File: src/rtl/apb_master.sv
// apb_master: single-outstanding APB initiator; define APB_TIMEOUT_EN to abort ACCESS after TIMEOUT_CYCLES wait edges
module apb_master #(
  parameter int ADDR_width     = 4,
  parameter int DATA_width     = 8,
  parameter int TIMEOUT_CYCLES = 16
) (
  input  logic                  P_clk,
  input  logic                  P_reset,
  input  logic                  cmd_valid,
  output logic                  cmd_ready,
  input  logic                  cmd_write,
  input  logic [ADDR_width-1:0] cmd_addr,
  input  logic [DATA_width-1:0] cmd_wdata,
  output logic                  rsp_valid,
  output logic [DATA_width-1:0] rsp_rdata,
  output logic                  rsp_slverr,
  output logic                  rsp_timeout,
  output logic                  P_sel,
  output logic                  P_enable,
  output logic                  P_write,
  output logic [ADDR_width-1:0] P_addr,
  output logic [DATA_width-1:0] P_wdata,
  input  logic [DATA_width-1:0] P_rdata,
  input  logic                  P_ready,
  input  logic                  P_slverr
);
  typedef enum logic [1:0] {IDLE, SETUP, ACCESS} state_t;
  state_t state;
`ifdef APB_TIMEOUT_EN
  localparam int CW = $clog2(TIMEOUT_CYCLES + 1);
  logic [CW-1:0] cnt;
`else
  assign rsp_timeout = 1'b0;
`endif
  always_ff @(posedge P_clk) begin
    if (P_reset) begin
      state      <= IDLE;
      cmd_ready  <= 1'b1;
      rsp_valid  <= 1'b0;
      rsp_rdata  <= '0;
      rsp_slverr <= 1'b0;
      P_sel      <= 1'b0;
      P_enable   <= 1'b0;
      P_write    <= 1'b0;
      P_addr     <= '0;
      P_wdata    <= '0;
`ifdef APB_TIMEOUT_EN
      rsp_timeout <= 1'b0;
      cnt         <= '0;
`endif
    end else begin
      rsp_valid <= 1'b0;
      case (state)
        IDLE: if (cmd_valid) begin
          P_write   <= cmd_write;
          P_addr    <= cmd_addr;
          P_wdata   <= cmd_wdata;
          P_sel     <= 1'b1;
          cmd_ready <= 1'b0;
          state     <= SETUP;
        end
        SETUP: begin
          P_enable <= 1'b1;
          state    <= ACCESS;
`ifdef APB_TIMEOUT_EN
          cnt <= '0;
`endif
        end
        ACCESS: if (P_ready) begin
          rsp_valid  <= 1'b1;
          rsp_slverr <= P_slverr;
          if (!P_write) rsp_rdata <= P_rdata;
          P_sel      <= 1'b0;
          P_enable   <= 1'b0;
          cmd_ready  <= 1'b1;
          state      <= IDLE;
`ifdef APB_TIMEOUT_EN
          rsp_timeout <= 1'b0;
        end else if (cnt == CW'(TIMEOUT_CYCLES - 1)) begin
          // this is the TIMEOUT_CYCLES-th consecutive wait edge: abort with error
          rsp_valid   <= 1'b1;
          rsp_slverr  <= 1'b1;
          rsp_timeout <= 1'b1;
          P_sel       <= 1'b0;
          P_enable    <= 1'b0;
          cmd_ready   <= 1'b1;
          state       <= IDLE;
        end else begin
          cnt <= cnt + 1'b1;
`endif
        end
        default: state <= IDLE;
      endcase
    end
  end
endmodule

File: config.mk
export PLATFORM = ihp-sg13g2
export DESIGN_NAME = apb_master
export DESIGN_NICKNAME = d
export VERILOG_FILES = /design/src/rtl/apb_master.sv
export SDC_FILE = /design/constraint.sdc
export NUM_CORES = 1
export LEC_CHECK = 0
export ABC_AREA = 1
export BUFFER_PORTS_ARGS = -buffer_cell sg13g2_buf_2
export CORE_MARGIN = 20
export CORE_UTILIZATION = 45
export CTS_BUF_LIST = sg13g2_buf_8 sg13g2_buf_16
export CTS_CLUSTER_DIAMETER = 150
export DETAILED_ROUTE_END_ITERATION = 10
export PLACE_DENSITY = 0.77
export SLEW_MARGIN = 10
export SYNTH_ARGS = -nofsm -noshare
export SYNTH_HDL_FRONTEND = slang
export SYNTH_SLANG_ARGS = --single-unit
File: constraint.sdc
create_clock -name P_clk -period 0.8 [get_ports P_clk]
set_input_delay 0.08 -clock P_clk [delete_from_list [all_inputs] [get_ports P_clk]]
set_output_delay 0.08 -clock P_clk [all_outputs]
set_load 0.005 [all_outputs]
==> reports/metrics.cfg <==
[synth]
synth_comb_area_leader = simple AND/OR/NAND/NOR gates
synth_seq_area_share_pct = 58.1
ys_types = 22
synth_cells = 141
synth_top_cell_by_area = dfrbpq_1
synthMuxAreaShare_pct = 0
ys_warn_count = 1
synth.avg_cell_area_sq_um = 16.7
synth_top_cell_area_share_pct = 58.1
synth_xor_area_share_pct = 0
synth.cell_area_sq_um = 2360
ys_ff_latch = 28
yosys.area_share.simple_pct = 24.6
synth_compound_area_share_pct = 7.07
synth_area_leaders = dfrbpq_1 58%, nor2_1 8.0%, o21ai_1 6.1%

[timing]
setup_ws_ps = -26.4
setup_viol = 14
worst-slew-pin-transition_ps = 154
setup-tns-final_ps = -182
drv_slew = 0
max_slew_margin_pct = 93.8
fmax_mhz = 1210
drv_fanout = 0
fin_worst_skew_ps = 0.545
fin_crit_ps = 826
period_share_pct = 103
hold_violations = 0
rsz0062_at_grt = yes

[setup_path]
crit_family = simple AND/OR/NAND/NOR gates
critPathLaunchType = flip-flop
cp_cell_sequence = buf_2 > nor2_2 > nand3_1 > buf_4 > nand2b_1 > nor2b_1
startpoint = state[0]
cpPeakStageDelay_ps = 170
cp_max_fo = 8
crit_type = flip-flop to flip-flop
worst_ep_required_time_ps = 820
endpoint_kind = flip-flop
cp.buffers_inverters = 2
cp_slowest_cell = dfrbpq_1
cp.arrival_ps = 850
r2r-start = state[0]

[placement]
hpwl_um = 3840
pre_cts_ws_ps = -42.4
place_congestion = 0.517
numPortBuffers = 51
dp.cells = 225

[power_and_ir_drop]
p_leak_uw = 0.121
ir_drop_v = 0.0127
p_per_area_nw_per_um2 = 965

[global_routing]
grt_max_degree = 9
track_usage_pct = 5.43
overflow = 0
grt_pass1_vias = 1120
antenna_found_initial = 0
grt_pass1_wl_um = 7240

[route]
wl_per_cell_um = 20.2
metal4_length_um = 35
metal2_length_um = 2770
wirelength_um = 4720
wl_metal3_um = 1910
drc = 0
top_layer_used = Metal4
viasPerCell = 4.65
ant_nets = 0
drt_iter0_drc = 50
drtPass1Iterations = 4
vias = 1087

[cts]
hold_buffers = 0
htreeDepth = 2
cts_sinks = 28
clk_pin_slew_ps = 30
cts_buffers = 5
clk_latency_ps = 140
clock_path_buffers = 2
clockRootBuffer = buf_8
cts_tree = built

[final_layout]
area.sequential_sq_um = 1370
multi_input_area_sq_um = 762
layout-drive-gt1-share_pct = 34.2
layout_commonest_cell = buf_2
syn_to_final_growth_pct = 37.7
final_nets = 262
num_antenna_cells = 0
final_cell_mix = 57 x buf_2, 28 x tiehi, 27 x dfrbpq_1
fill_cells = 261
final_cell_count_no_fill = 234

[die]
die-area_sq_um = 12600
rows = 18
start_util_pct = 48.2
io-pin-count = 53
die_w_um = 112
core_sq_um = 4900
die_h_um = 112
taps = 0

[flow_run]
drv_cap = 0

[min_path]
hp-start = P_reset
hp-class = primary input to flip-flop

[run_status]
violations = setup timing
status = complete, but fails checks

==> power breakdown <==
group / switching, uW / total, uW / internal [uW]
registers: 28.3 / 2030 / 2000
clock network: 300 / 761 / 461
logic: 166 / 343 / 177
total: 494 / 3130 / 2640
==> state kept, by name, indices dropped and copies added (netlist names) <==
signal and cells:
P_addr 4, P_enable 1, P_sel 1, P_wdata 8, P_write 1, cmd_ready 1
rsp_rdata 8, rsp_slverr 1, rsp_valid 1, state 2
==> cells in the mapped netlist <==
cell,count
o21ai_1,16
tielo,1
inv_1,11
nor2_2,2
nand4_1,8
inv_4,2
dfrbpq_1,28
tiehi,1
nand3b_1,1
nor2_1,26
a21oi_1,1
nand2_2,1
nand3_1,2
nand2b_1,9
a21o_1,1
nand2_1,12
buf_8,3
buf_4,2
buf_1,3
nor2b_1,8
buf_2,1
inv_2,2
==> through the flow <==
| stage | power (uW) | area (sq um) | hold WS (ps) | utilization [%] |
|---|---|---|---|---|
| final | 3130 | 3250 | 84.8 | 66.3 |
| after global routing | 3250 | 3250 | 84.4 | 66.3 |
| after CTS | 3160 | 3230 | 79.6 | 65.9 |
| after detailed placement | 2360 | 3060 | 235 | 62.4 |
| after global placement | 2360 | 3060 | 235 | 62.4 |
| after floorplan | 2210 | 2560 | 133 | - |
==> worst reg2reg max path, delay by kind of cell (launching register included) <==
kind          cells  stage delay [ps]
simple gates      4              340
flops             1              170
buf+inv           2              190
==> layer usage <==
layer   up-vias  GRT usage (%)
Metal1      626              -
Metal5        -              0
Metal4        0              0
Metal2      450           14.8
Metal3       11           7.85
==> worst paths after layout <==
kind | to | slack (ps) | cells after the start
hold / removal | state[1] | 80 | 2
hold reg to reg | P_enable | 290 | 2
setup / recovery | rsp_rdata[4] | -30 | 6
setup reg to reg | rsp_rdata[4] | -30 | 6
==> area by class of cell <==
cell class | count | share of cell area (%)
Clock buffer | 5 | 3.63
Inverter | 15 | 3.18
Multi-Input combinational cell | 87 | 23.5
Sequential cell | 28 | 42.3
Tie cell | 29 | 6.48
Timing Repair Buffer | 70 | 21.0
==> timing repair <==
action / CTS / global route
pin swaps: 2 / 2
endpoints found under the setup margin: 16 / 22
gates resized for setup: 7 / 5
setup buffers: 3 / 1
==> cells by family (layout without fill, tap and decap cells) <==
kind of cell / count (synthesis) / after routing
DFF: 28 / 28
buffers and inverters: 24 / 90
AOI/OAI and AO/OA: 18 / 18
other: 2 / 29
and+or+nand+nor: 69 / 69
Power figures use the tool's default switching activity.
